[config.mk]
export PLATFORM = asap7
export DESIGN_NAME = pipeline_hazard_ctrl
export DESIGN_NICKNAME = d
export VERILOG_FILES = /design/src/rtl/pipeline_hazard_ctrl.sv
export SDC_FILE = /design/constraint.sdc
export NUM_CORES = 1
export LEC_CHECK = 0
export ABC_AREA = 0
export BUFFER_PORTS_ARGS = -buffer_cell BUFx2_ASAP7_75t_R
export CAP_MARGIN = 15
export CORE_MARGIN = 1.5
export CORE_UTILIZATION = 40
export CORNER = TC
export CTS_BUF_LIST = BUFx16f_ASAP7_75t_R
export CTS_CLUSTER_SIZE = 40
export DETAILED_ROUTE_END_ITERATION = 7
export GPL_TIMING_DRIVEN = 0
export MAX_ROUTING_LAYER = M5
export PLACE_DENSITY = 0.75
export SLEW_MARGIN = 10
export SYNTH_ARGS = -nofsm -noshare
export SYNTH_HDL_FRONTEND = slang
export SYNTH_SLANG_ARGS = --single-unit
[constraint.sdc]
# times in ps, capacitances in fF
create_clock -name clk -period 210 [get_ports clk]
set_clock_uncertainty 15 [all_clocks]
set_input_delay 31.5 -clock clk [delete_from_list [all_inputs] [get_ports clk]]
set_output_delay 31.5 -clock clk [all_outputs]
set_load 0.5 [all_outputs]
[src/rtl/pipeline_hazard_ctrl.sv]
// Hazard/sequencing controller for the 5-stage RISC-V pipeline: forwarding, load-use stalls,
// branch flushes and memory-wait freeze with timeout. Optional perf counters: HAZARD_PERF_EN.
module pipeline_hazard_ctrl #(
  parameter int unsigned MAX_WAIT = 16
) (
  input  logic        clk,
  input  logic        sclr,
  input  logic [4:0]  Rs1D,
  input  logic [4:0]  Rs2D,
  input  logic [4:0]  Rs1E,
  input  logic [4:0]  Rs2E,
  input  logic [4:0]  RdE,
  input  logic [4:0]  RdM,
  input  logic [4:0]  RdW,
  input  logic [1:0]  ResultSrcE,
  input  logic        RegWriteM,
  input  logic        RegWriteW,
  input  logic        PCSrcE,
  input  logic        MemReqM,
  input  logic        MemReadyM,
  output logic        StallF,
  output logic        StallD,
  output logic        StallE,
  output logic        StallM,
  output logic        StallW,
  output logic        FlushD,
  output logic        FlushE,
  output logic [1:0]  ForwardAE,
  output logic [1:0]  ForwardBE,
  output logic        mem_timeout,
  output logic        busy
`ifdef HAZARD_PERF_EN
  ,
  output logic [31:0] perf_stall_cycles,
  output logic [31:0] perf_flush_count,
  output logic [31:0] perf_fwd_count
`endif
);

  typedef enum logic [1:0] {
    RUN      = 2'b00,
    MEM_WAIT = 2'b01,
    TIMEOUT  = 2'b10
  } state_t;

  localparam logic [7:0] MaxWaitCnt = 8'(MAX_WAIT);

  state_t     state, stateNext;
  logic [7:0] waitCnt, waitCntNext;
  logic       memTimeoutNext;
  logic       frozen;
  logic       lwStall;
  logic [1:0] fwdA, fwdB;

  // Source-operand forwarding; the M stage holds the younger value so it wins over W.
  always_comb begin
    fwdA = 2'b00;
    if (RegWriteM && (RdM != 5'd0) && (RdM == Rs1E))      fwdA = 2'b10;
    else if (RegWriteW && (RdW != 5'd0) && (RdW == Rs1E)) fwdA = 2'b01;
    fwdB = 2'b00;
    if (RegWriteM && (RdM != 5'd0) && (RdM == Rs2E))      fwdB = 2'b10;
    else if (RegWriteW && (RdW != 5'd0) && (RdW == Rs2E)) fwdB = 2'b01;
  end

  assign lwStall = (ResultSrcE == 2'b01) && (RdE != 5'd0) &&
                   ((RdE == Rs1D) || (RdE == Rs2D));

  assign frozen = ((state == RUN) && MemReqM && !MemReadyM) ||
                  ((state == MEM_WAIT) && !MemReadyM) ||
                  (state == TIMEOUT);

  always_ff @(posedge clk) begin
    if (sclr) begin
      state       <= RUN;
      waitCnt     <= '0;
      mem_timeout <= 1'b0;
    end else begin
      state       <= stateNext;
      waitCnt     <= waitCntNext;
      mem_timeout <= memTimeoutNext;
    end
  end

  always_comb begin
    stateNext      = state;
    waitCntNext    = waitCnt;
    memTimeoutNext = mem_timeout;
    unique case (state)
      RUN: begin
        if (MemReqM && !MemReadyM) begin
          stateNext   = MEM_WAIT;
          waitCntNext = 8'd1;
        end
      end
      MEM_WAIT: begin
        if (MemReadyM) begin
          stateNext   = RUN;
          waitCntNext = '0;
        end else if (waitCnt == MaxWaitCnt) begin
          stateNext      = TIMEOUT;
          memTimeoutNext = 1'b1;
        end else begin
          waitCntNext = waitCnt + 8'd1;
        end
      end
      TIMEOUT: ;
      default: stateNext = RUN;
    endcase
  end

  always_comb begin
    StallF    = 1'b0;
    StallD    = 1'b0;
    StallE    = 1'b0;
    StallM    = 1'b0;
    StallW    = 1'b0;
    FlushD    = 1'b0;
    FlushE    = 1'b0;
    ForwardAE = fwdA;
    ForwardBE = fwdB;
    if (sclr) begin
      FlushD    = 1'b1;
      FlushE    = 1'b1;
      ForwardAE = 2'b00;
      ForwardBE = 2'b00;
    end else if (frozen) begin
      StallF = 1'b1;
      StallD = 1'b1;
      StallE = 1'b1;
      StallM = 1'b1;
      StallW = 1'b1;
    end else begin
      StallF = lwStall;
      StallD = lwStall;
      FlushD = PCSrcE;
      FlushE = lwStall | PCSrcE;
    end
  end

  assign busy = (state != RUN);

`ifdef HAZARD_PERF_EN
  always_ff @(posedge clk) begin
    if (sclr) begin
      perf_stall_cycles <= '0;
      perf_flush_count  <= '0;
      perf_fwd_count    <= '0;
    end else begin
      if (StallF)                                      perf_stall_cycles <= perf_stall_cycles + 32'd1;
      if (PCSrcE && !frozen)                           perf_flush_count  <= perf_flush_count + 32'd1;
      if ((ForwardAE != 2'b00) || (ForwardBE != 2'b00)) perf_fwd_count   <= perf_fwd_count + 32'd1;
    end
  end
`endif

endmodule

==> impl_metrics.csv, run 1 <==
group,metric,value,unit
job,drv_cap,0,
die,initial_core_util,42.71,%
logic_synthesis,synth.cell_area,15.89,um2
sta,max_slew_margin,84.83,%
worst_setup_path,timing.rr.end,"waitCnt[7]",
cells_and_area,multi_input_area,12.01,um2
logic_synthesis,synth_adder_area_share,0,%
hold_path,hold_path_depth,2,
worst_setup_path,max_stage_delay,63,ps
hold_path,hp-start,"sclr",
logic_synthesis,syn_nets,167,
logic_synthesis,synth-main-ff-cell,"DFFHQNx1",
logic_synthesis,netlist_top_cells_area,"DFFHQNx1 (20%), XNOR2x2 (20%), XOR2x2 (11%)",
clock_network,path_clk_slew,8,ps
sta,slew_violations,0,
die,ios,57,
placed_design,routabilityCongestion,0.5895,
sta,timing.final.hold_violations,0,
sta,layout_min_cycle_time,276.3,ps
logic_synthesis,synthTopCellsByCount,"XNOR2x2 (20), DFFHQNx1 (11), XOR2x2 (11)",
grt,grt_pass1_vias,1476,
placed_design,portBuffers,55,
logic_synthesis,yosys.cell_types.count,27,
power,p_total,0.2786,mW
worst_setup_path,cp_top_family,"compound AO/OA/AOI/OAI gates",
cells_and_area,drive_above_1_share,66.50,%
grt,grt_max_degree,8,
sta,grt_setup_unrepaired,"yes",
power,pwr-share-clk,47.0,%
worst_setup_path,cp-end-kind,"output port",
die,die_w,9.303,um
power,combPwrFrac,29.6,%
logic_synthesis,syn_area_per_cell,0.1292,um2
die,core_area,37.21,um2
hold_path,hold_path.class,"input pin to flop",
cells_and_area,seq_area,3.222,um2
logic_synthesis,synthCells,123,
clock_network,cts-buffers-inserted,3,
sta,tightest_slew,48.54,ps
cells_and_area,diodes,0,
cells_and_area,syn_to_final_growth,59.91,%
worst_setup_path,reg2reg_from,"state[0]",
grt,grt.total_usage,8.011,%
power,p_leak,25.92,nW
cells_and_area,fin_nets,242,
worst_setup_path,arrival,230,ps
worst_setup_path,crit_path_cell_trace,"INVx3 -> OA21x2 -> AOI21x1 -> INVx1 -> OA21x2 -> BUFx3 -> BUFx3",
worst_setup_path,reg2reg_setup_slack,-50,ps
status,violations,"negative setup slack",
sta,setup_violations,21,
clock_network,htreeDepth,1,
detailed_routing,drc,0,
sta,final.setup.worst_slack,-66.31,ps
power,p_int,0.2193,mW
sta,fin_crit_sh,131.6,%
logic_synthesis,synth_warnings,1,
grt,grt_overflow_total,0,
die,die_area,86.55,um2
logic_synthesis,synth_most_common_cell,"XNOR2x2",
worst_setup_path,path_max_fanout,4,
detailed_routing,vias_per_cell,5.946,
logic_synthesis,synth_xor_area_share,32.39,%
sta,hold_ws,3.221,ps
die,rows,22,
clock_network,cts_buffer_depth,2,
sta,fmax,3619,MHz
sta,fin_tns_setup,-731.7,ps
clock_network,cts-root-buf,"BUFx16f",
detailed_routing,vias,1433,
clock_network,cts.sinks,11,
power,powerDensity,10960,nW/um2
clock_network,clkLatencyLatePin,35,ps
logic_synthesis,synth_top_area_cell,"DFFHQNx1",
logic_synthesis,ys_seq_area_share,20.18,%
logic_synthesis,synth_top_area_share,20.18,%
cells_and_area,fillers,169,
power,switching_share,21.27,%
logic_synthesis,synth-simple-area-share,31.10,%
grt,grt_pass1_wl,685,um
detailed_routing,avgRoutedWirePerCell,1.822,um
detailed_routing,drt-total-wl,439,um
power,power.switching,0.05925,mW
logic_synthesis,async_flop_share,0,%
worst_setup_path,reg2regPathDepth,7,
worst_setup_path,cpMaxStageDelayCell,"DFFHQNx1",
detailed_routing,drt_iter0_drc,22,
power,seqPwrFrac,23.4,%
worst_setup_path,path_buf_inv,4,
worst_setup_path,required,164,ps
worst_setup_path,timing.critical_path.from,"state[0]",
clock_network,cts_tree,"built",
clock_network,postCtsHoldBufs,0,
detailed_routing,detail_route.first_pass.iterations,3,
power,vdd_drop_max,0.003859,V
logic_synthesis,synth-compound-area-share,11.01,%
hold_path,holdPathEnd,"waitCnt[0]",
placed_design,hpwlAfterDp,352.4,um
detailed_routing,ant_nets,0,
logic_synthesis,ys_ff_latch,11,
worst_setup_path,critical_path_class,"flop to output port",
status,status,"complete, but fails checks",
die,dieHeight,9.303,um
logic_synthesis,synth_comb_area_leader,"XOR/XNOR gates",
worst_setup_path,critPathLaunchType,"flop",
==> cells in the final DEF (no fill, tap or decap), types with 3 or more instances in the layout <==
cell type / instances
OA21x2: 4
XNOR2x2: 20
XOR2x2: 11
BUFx6f: 4
AND5x1: 4
OR3x1: 8
AND2x2: 5
BUFx12f: 6
OR4x1: 3
AOI21x1: 3
DFFHQNx1: 10
NAND2x1: 5
BUFx16f: 3
AO21x1: 4
BUFx3: 29
INVx1: 5
AND3x1: 6
NOR2x1: 5
OAI21x1: 3
AND4x1: 4
BUFx2: 33
OR5x1: 4
==> power by group through the flow <==
stage | Combinational (mW) | Clock (mW) | Sequential [mW]
6_report | 0.0824 | 0.131 | 0.0651
5_1_grt | 0.0854 | 0.135 | 0.0651
4_1_cts | 0.0785 | 0.131 | 0.0651
3_5_place_dp | 0.0657 | 0 | 0.0668
3_3_place_gp | 0.0647 | 0 | 0.0668
2_1_floorplan | 0.0403 | 0 | 0.0666
==> worst max-delay path by stage <==
stage / end / slack [ps] / depth (start not counted)
2_1_floorplan: waitCnt[7] / -29 / 5
3_3_place_gp: StallF / -45 / 7
3_5_place_dp: StallF / -47 / 7
4_1_cts: StallF / -67 / 7
5_1_grt: StallF / -75 / 7
6_report: StallF / -66 / 7
==> repair_timing <==
| item | 4_1_cts | 5_1_grt |
|---|---|---|
| setup endpoints to repair | 20 | 22 |
| setup buffers | 9 | 6 |
| cloned | 0 | 0 |
| resized for setup | 50 | 5 |
| pin swaps | 21 | 16 |
==> flip-flops by register name, indices dropped and copies added (netlist names) <==
register,count
waitCnt,8
state,2
mem_timeout,1
==> cell type report <==
cell class	count	area share, %
inverter	9	2.123
timing repair buffer	70	27.48
multi-input combinational	99	47.27
clock inverter	1	0.2295
buffer	4	1.377
clock buffer	3	3.787
sequential	11	12.68
tap	44	5.049
==> logic make-up (layout without fill, tap and decap cells) <==
| group | after synthesis | in the layout |
|---|---|---|
| DFF | 11 | 11 |
| xor gates and xnor gates | 32 | 32 |
| and+or+nand+nor | 51 | 51 |
| buffers and inverters | 13 | 87 |
| AOI/OAI and AO/OA | 16 | 16 |
==> per-stage QoR <==
step	instance area, um2	setup slack [ps]	instances	utilization [%]
after floorplan	15.92	-29.29	123	-
after global placement	21.21	-45.12	222	57.01
after detailed placement	21.21	-46.76	222	57.01
after CTS	24.68	-66.74	235	66.34
after global routing	25.41	-74.67	241	68.30
final	25.41	-66.31	241	68.30
==> metal layers <==
metal | up-vias | share of wire (%) | wire length [um] | global-route usage [%]
M3 | 97 | 46 | 200 | 12.03
M1 | 576 | - | - | -
M2 | 725 | 35 | 154 | 11.41
M4 | 35 | 9.1 | 40 | 2.655
M5 | 0 | 10 | 44 | 4.149
M7 | - | 0 | 0 | -
M6 | 0 | 0 | 0 | -
No activity file was read; power rests on OpenSTA's default activity.
==> run 2, diff against run 1 <==
CORE_UTILIZATION = 25   (was 40)
HOLD_SLACK_MARGIN = 6.0   (was default)
PLACE_DENSITY = 0.52   (was 0.75)
clock period = 280 ps   (was 210 ps; I/O delays follow)
==> impl_metrics.csv, run 2 (synthesized netlist as in run 1, its figures left out) <==
group,metric,value,unit
sta,fmax,3530,MHz
power,powerDensity,8513,nW/um2
grt,grt_overflow_total,0,
clock_network,path_clk_slew,8,ps
grt,grt_pass1_vias,1319,
sta,slew_violations,0,
clock_network,cts-root-buf,"BUFx16f",
worst_setup_path,path_max_fanout,4,
detailed_routing,ant_nets,0,
detailed_routing,drt-total-wl,407,um
sta,hold_ws,15.06,ps
hold_path,hold_path.class,"input pin to flop",
clock_network,clkLatencyLatePin,35,ps
sta,fin_crit_sh,101.2,%
cells_and_area,largest_reg_flops,8,
placed_design,portBuffers,55,
power,vdd_drop_max,0.003738,V
power,p_leak,21.01,nW
die,ios,57,
sta,fin_tns_setup,-3.425,ps
sta,max_slew_margin,82.81,%
sta,layout_min_cycle_time,283.3,ps
cells_and_area,drive_above_1_share,63.44,%
detailed_routing,detail_route.first_pass.iterations,2,
sta,grt_setup_unrepaired,"yes",
job,drv_cap,0,
worst_setup_path,critPathLaunchType,"flop",
placed_design,routabilityCongestion,0.5892,
worst_setup_path,critical_path_class,"flop to output port",
die,rows,29,
cells_and_area,syn_to_final_growth,45.23,%
clock_network,cts.sinks,11,
worst_setup_path,required,223,ps
die,core_area,62.15,um2
worst_setup_path,reg2reg_setup_slack,21,ps
cells_and_area,final_cell_mix,"BUFx2 (50), XNOR2x2 (20), BUFx3 (13), XOR2x2 (11), DFFHQNx1 (10)",
cells_and_area,mostFrequentLayoutCell,"BUFx2",
clock_network,cts_buffer_depth,2,
sta,setup_violations,2,
clock_network,cts-buffers-inserted,3,
status,status,"complete, but fails checks",
clock_network,cts_tree,"built",
detailed_routing,drc,0,
grt,grt_max_degree,8,
grt,grt.total_usage,5.366,%
die,die_area,120.4,um2
worst_setup_path,cp-end-kind,"output port",
placed_design,post-place-ws,-0.3915,ps
clock_network,htreeDepth,1,
grt,grt_pass1_wl,648,um
die,die_w,10.97,um
sta,timing.final.hold_violations,0,
sta,tightest_slew,55.02,ps
cells_and_area,fillers,309,
cells_and_area,diodes,0,
detailed_routing,vias,1322,
detailed_routing,drt_iter0_drc,12,
detailed_routing,vias_per_cell,5.418,
detailed_routing,avgRoutedWirePerCell,1.668,um
worst_setup_path,arrival,226,ps
die,initial_core_util,25.57,%
cells_and_area,regMostFlops,"waitCnt",
placed_design,hpwlAfterDp,350.3,um
cells_and_area,fin_nets,231,
status,violations,"negative setup slack",
sta,final.setup.worst_slack,-3.316,ps
die,dieHeight,10.97,um
cells_and_area,top_regs,"waitCnt (8), state (2), mem_timeout (1)",
[run 2: cell type report]
class                      instances  area (um2)  area share [%]
clock inverter                     1     0.04374          0.1895
buffer                             3      0.2624           1.137
clock buffer                       3      0.9623           4.169
timing repair buffer              60       4.520           19.58
inverter                           9      0.5395           2.337
multi-input combinational         99       11.84           51.30
tap                               58       1.691           7.328
sequential                        11       3.222           13.96
[run 2: power breakdown]
part / switching, mW / internal (mW)
registers: 0.00111 / 0.0481
logic: 0.0184 / 0.0320
clock network: 0.0224 / 0.0745
[run 2: worst paths after layout]
path,from,end,cells past startpoint
min reg2reg,waitCnt[2],waitCnt[2],2
max reg2reg,state[0],waitCnt[7],6
min,sclr,waitCnt[0],2
max,state[0],FlushE,6
[run 2: worst max-delay path, stage by stage (launching register included)]
cell,delay [ps]
DFFHQNx1,65
INVx3,13
OA21x2,24
AOI21x1,19
AO21x1,29
AO21x1,23
BUFx3,17
[run 2: stage by stage]
stage	utilization [%]	area [um2]	power, mW	cells
finish	37.13	23.08	0.1965	244
global route	37.13	23.08	0.2017	244
global placement	34.74	21.59	0.09938	236
detailed placement	34.74	21.59	0.09934	236
CTS	37.04	23.02	0.1977	244
floorplan	-	15.89	0.08011	123
[run 2: routing by layer]
metal | wire [um] | vias to the layer above | track usage [%]
M7 | 0 | - | -
M6 | 0 | 0 | -
M5 | 20 | 0 | 1.527
M4 | 43 | 23 | 2.168
M3 | 173 | 71 | 7.377
M2 | 170 | 673 | 9.165
M1 | - | 555 | -
[run 2: what timing repair did]
item / 4_1_cts / 5_1_grt
hold buffers: 0 / 0
pin swaps: 3 / 2
gates resized for setup: 4 / 4
setup endpoints to repair: 7 / 5
endpoints found under the hold margin: 0 / 0
setup buffers: 5 / 0
==> run 3, diff against run 2 <==
CORE_UTILIZATION = 48   (was 25)
PLACE_DENSITY = 0.84   (was 0.52)
==> impl_metrics.csv, run 3 (synthesized netlist as in run 1, its figures left out) <==
group,metric,value,unit
clock_network,path_clk_slew,8,ps
sta,setup_violations,3,
placed_design,post-place-ws,1.084,ps
die,core_area,30.91,um2
detailed_routing,detail_route.first_pass.iterations,2,
power,seqPwrFrac,25.0,%
detailed_routing,vias_per_cell,5.929,
sta,grt_setup_unrepaired,"yes",
cells_and_area,drive_above_1_share,63.44,%
cells_and_area,fin_nets,231,
power,p_total,0.1965,mW
sta,slew_violations,0,
clock_network,cts-buffers-inserted,3,
worst_setup_path,cpMaxStageDelayCell,"DFFHQNx1",
detailed_routing,vias,1340,
detailed_routing,wl_m4,49,um
power,vdd_drop_max,0.008128,V
die,initial_core_util,51.41,%
worst_setup_path,required,223,ps
power,power.switching,0.04188,mW
die,ios,57,
power,p_int,0.1546,mW
power,combPwrFrac,25.6,%
power,pwr-share-clk,49.3,%
clock_network,cts-root-buf,"BUFx16f",
worst_setup_path,cp_common_cell,"AO21x1",
worst_setup_path,reg2reg_setup_slack,24,ps
worst_setup_path,crit_path_cell_trace,"INVx3 -> OA21x2 -> AOI21x1 -> AO21x1 -> AO21x1 -> BUFx3",
die,die_area,76.63,um2
clock_network,postCtsHoldBufs,0,
clock_network,htreeDepth,1,
worst_setup_path,max_stage_delay,66,ps
clock_network,cts.sinks,11,
cells_and_area,syn_to_final_growth,41.93,%
sta,fmax,3544,MHz
clock_network,cts_tree,"built",
clock_network,clkLatencyLatePin,35,ps
die,rows,20,
grt,grt.total_usage,8.144,%
grt,grt_pass1_wl,613,um
cells_and_area,top_regs,"waitCnt (8), state (2), mem_timeout (1)",
cells_and_area,diodes,0,
worst_setup_path,path_max_fanout,4,
sta,max_slew_margin,82.33,%
cells_and_area,seq_area,3.222,um2
placed_design,hpwlAfterDp,351,um
cells_and_area,multi_input_area,11.84,um2
grt,grt_pass1_vias,1401,
status,violations,"negative setup slack",
worst_setup_path,arrival,225,ps
sta,tightest_slew,56.53,ps
worst_setup_path,critPathLaunchType,"flop",
cells_and_area,largest_reg_flops,8,
detailed_routing,drc,0,
status,status,"complete, but fails checks",
detailed_routing,drt_iter0_drc,7,
placed_design,routabilityCongestion,0.6086,
placed_design,portBuffers,55,
clock_network,cts_buffer_depth,2,
power,p_leak,21.00,nW
detailed_routing,wl_m3,159,um
detailed_routing,m2_length,136,um
cells_and_area,regMostFlops,"waitCnt",
detailed_routing,ant_nets,0,
worst_setup_path,critical_path_class,"flop to output port",
sta,fin_crit_sh,100.8,%
cells_and_area,fillers,168,
cells_and_area,final_cell_mix,"BUFx2 (50), XNOR2x2 (20), BUFx3 (13), XOR2x2 (11), DFFHQNx1 (10)",
power,switching_share,21.31,%
grt,grt_max_degree,8,
sta,layout_min_cycle_time,282.2,ps
sta,timing.final.hold_violations,0,
die,dieHeight,8.754,um
hold_path,hold_path.class,"input pin to flop",
cells_and_area,mostFrequentLayoutCell,"BUFx2",
power,powerDensity,8713,nW/um2
detailed_routing,avgRoutedWirePerCell,1.726,um
grt,grt_overflow_total,0,
worst_setup_path,cp-end-kind,"output port",
job,drv_cap,0,
detailed_routing,drt-total-wl,390,um
die,die_w,8.754,um
sta,final.setup.worst_slack,-2.154,ps
-- run 3: cell counts in the layout (fill, tap and decap cells not counted) --
Identical to the previous run, type by type.
-- run 3: cell type report --
cell class | count | share of cell area, %
Clock inverter | 1 | 0.1939
Multi-Input combinational cell | 99 | 52.49
Clock buffer | 3 | 4.266
Tap cell | 40 | 5.171
Inverter | 9 | 2.392
Buffer | 3 | 1.164
Sequential cell | 11 | 14.29
Timing Repair Buffer | 60 | 20.04
-- run 3: critical path, delay by kind of cell, from the launching register on --
| kind | cells | cell delay (ps) |
|---|---|---|
| AO/OA/AOI/OAI | 4 | 95 |
| flip-flops | 1 | 66 |
| buffers and inverters | 2 | 28 |
-- run 3: path summary, 6_finish.rpt --
| path | endpoint | startpoint | cells past startpoint |
|---|---|---|---|
| worst max-delay path | FlushE | state[0] | 6 |
| worst min-delay path | waitCnt[0] | sclr | 2 |
| worst max register to register | waitCnt[7] | state[0] | 6 |
| worst min register to register | waitCnt[2] | waitCnt[2] | 2 |
-- run 3: routing by layer --
metal / track usage (%) / vias up / part of all wire [%]
M7: - / - / 0
M6: - / 0 / 0
M5: 4.101 / 0 / 11
M4: 3.777 / 39 / 13
M3: 11.47 / 104 / 41
M2: 11.63 / 643 / 35
M1: - / 554 / -
-- run 3: repair_timing --
| item | 4_1_cts | 5_1_grt |
|---|---|---|
| gates resized for setup | 6 | 2 |
| setup endpoints to repair | 7 | 5 |
| pin swaps | 3 | 2 |
| setup buffers | 5 | 0 |
-- run 3: power groups by stage --
stage / Clock [mW] / Sequential, mW / Combinational (mW)
after detailed placement: 0 / 0.0501 / 0.0492
after global routing: 0.0994 / 0.0492 / 0.0524
after global placement: 0 / 0.0501 / 0.0483
final: 0.0970 / 0.0492 / 0.0503
after CTS: 0.0973 / 0.0492 / 0.0504
after floorplan: 0 / 0.0499 / 0.0302
-- run 3: per-stage QoR --
step	std cells	area [um2]	utilization, %	setup TNS [ps]	hold WS [ps]
finish	226	22.56	72.97	-3.500	14.32
global route	226	22.56	72.97	-35.37	15.83
CTS	226	22.53	72.88	-4.020	14.43
detailed placement	218	21.07	68.16	0	51.01
global placement	218	21.07	68.16	0	50.41
floorplan	123	15.89	-	0	47.71
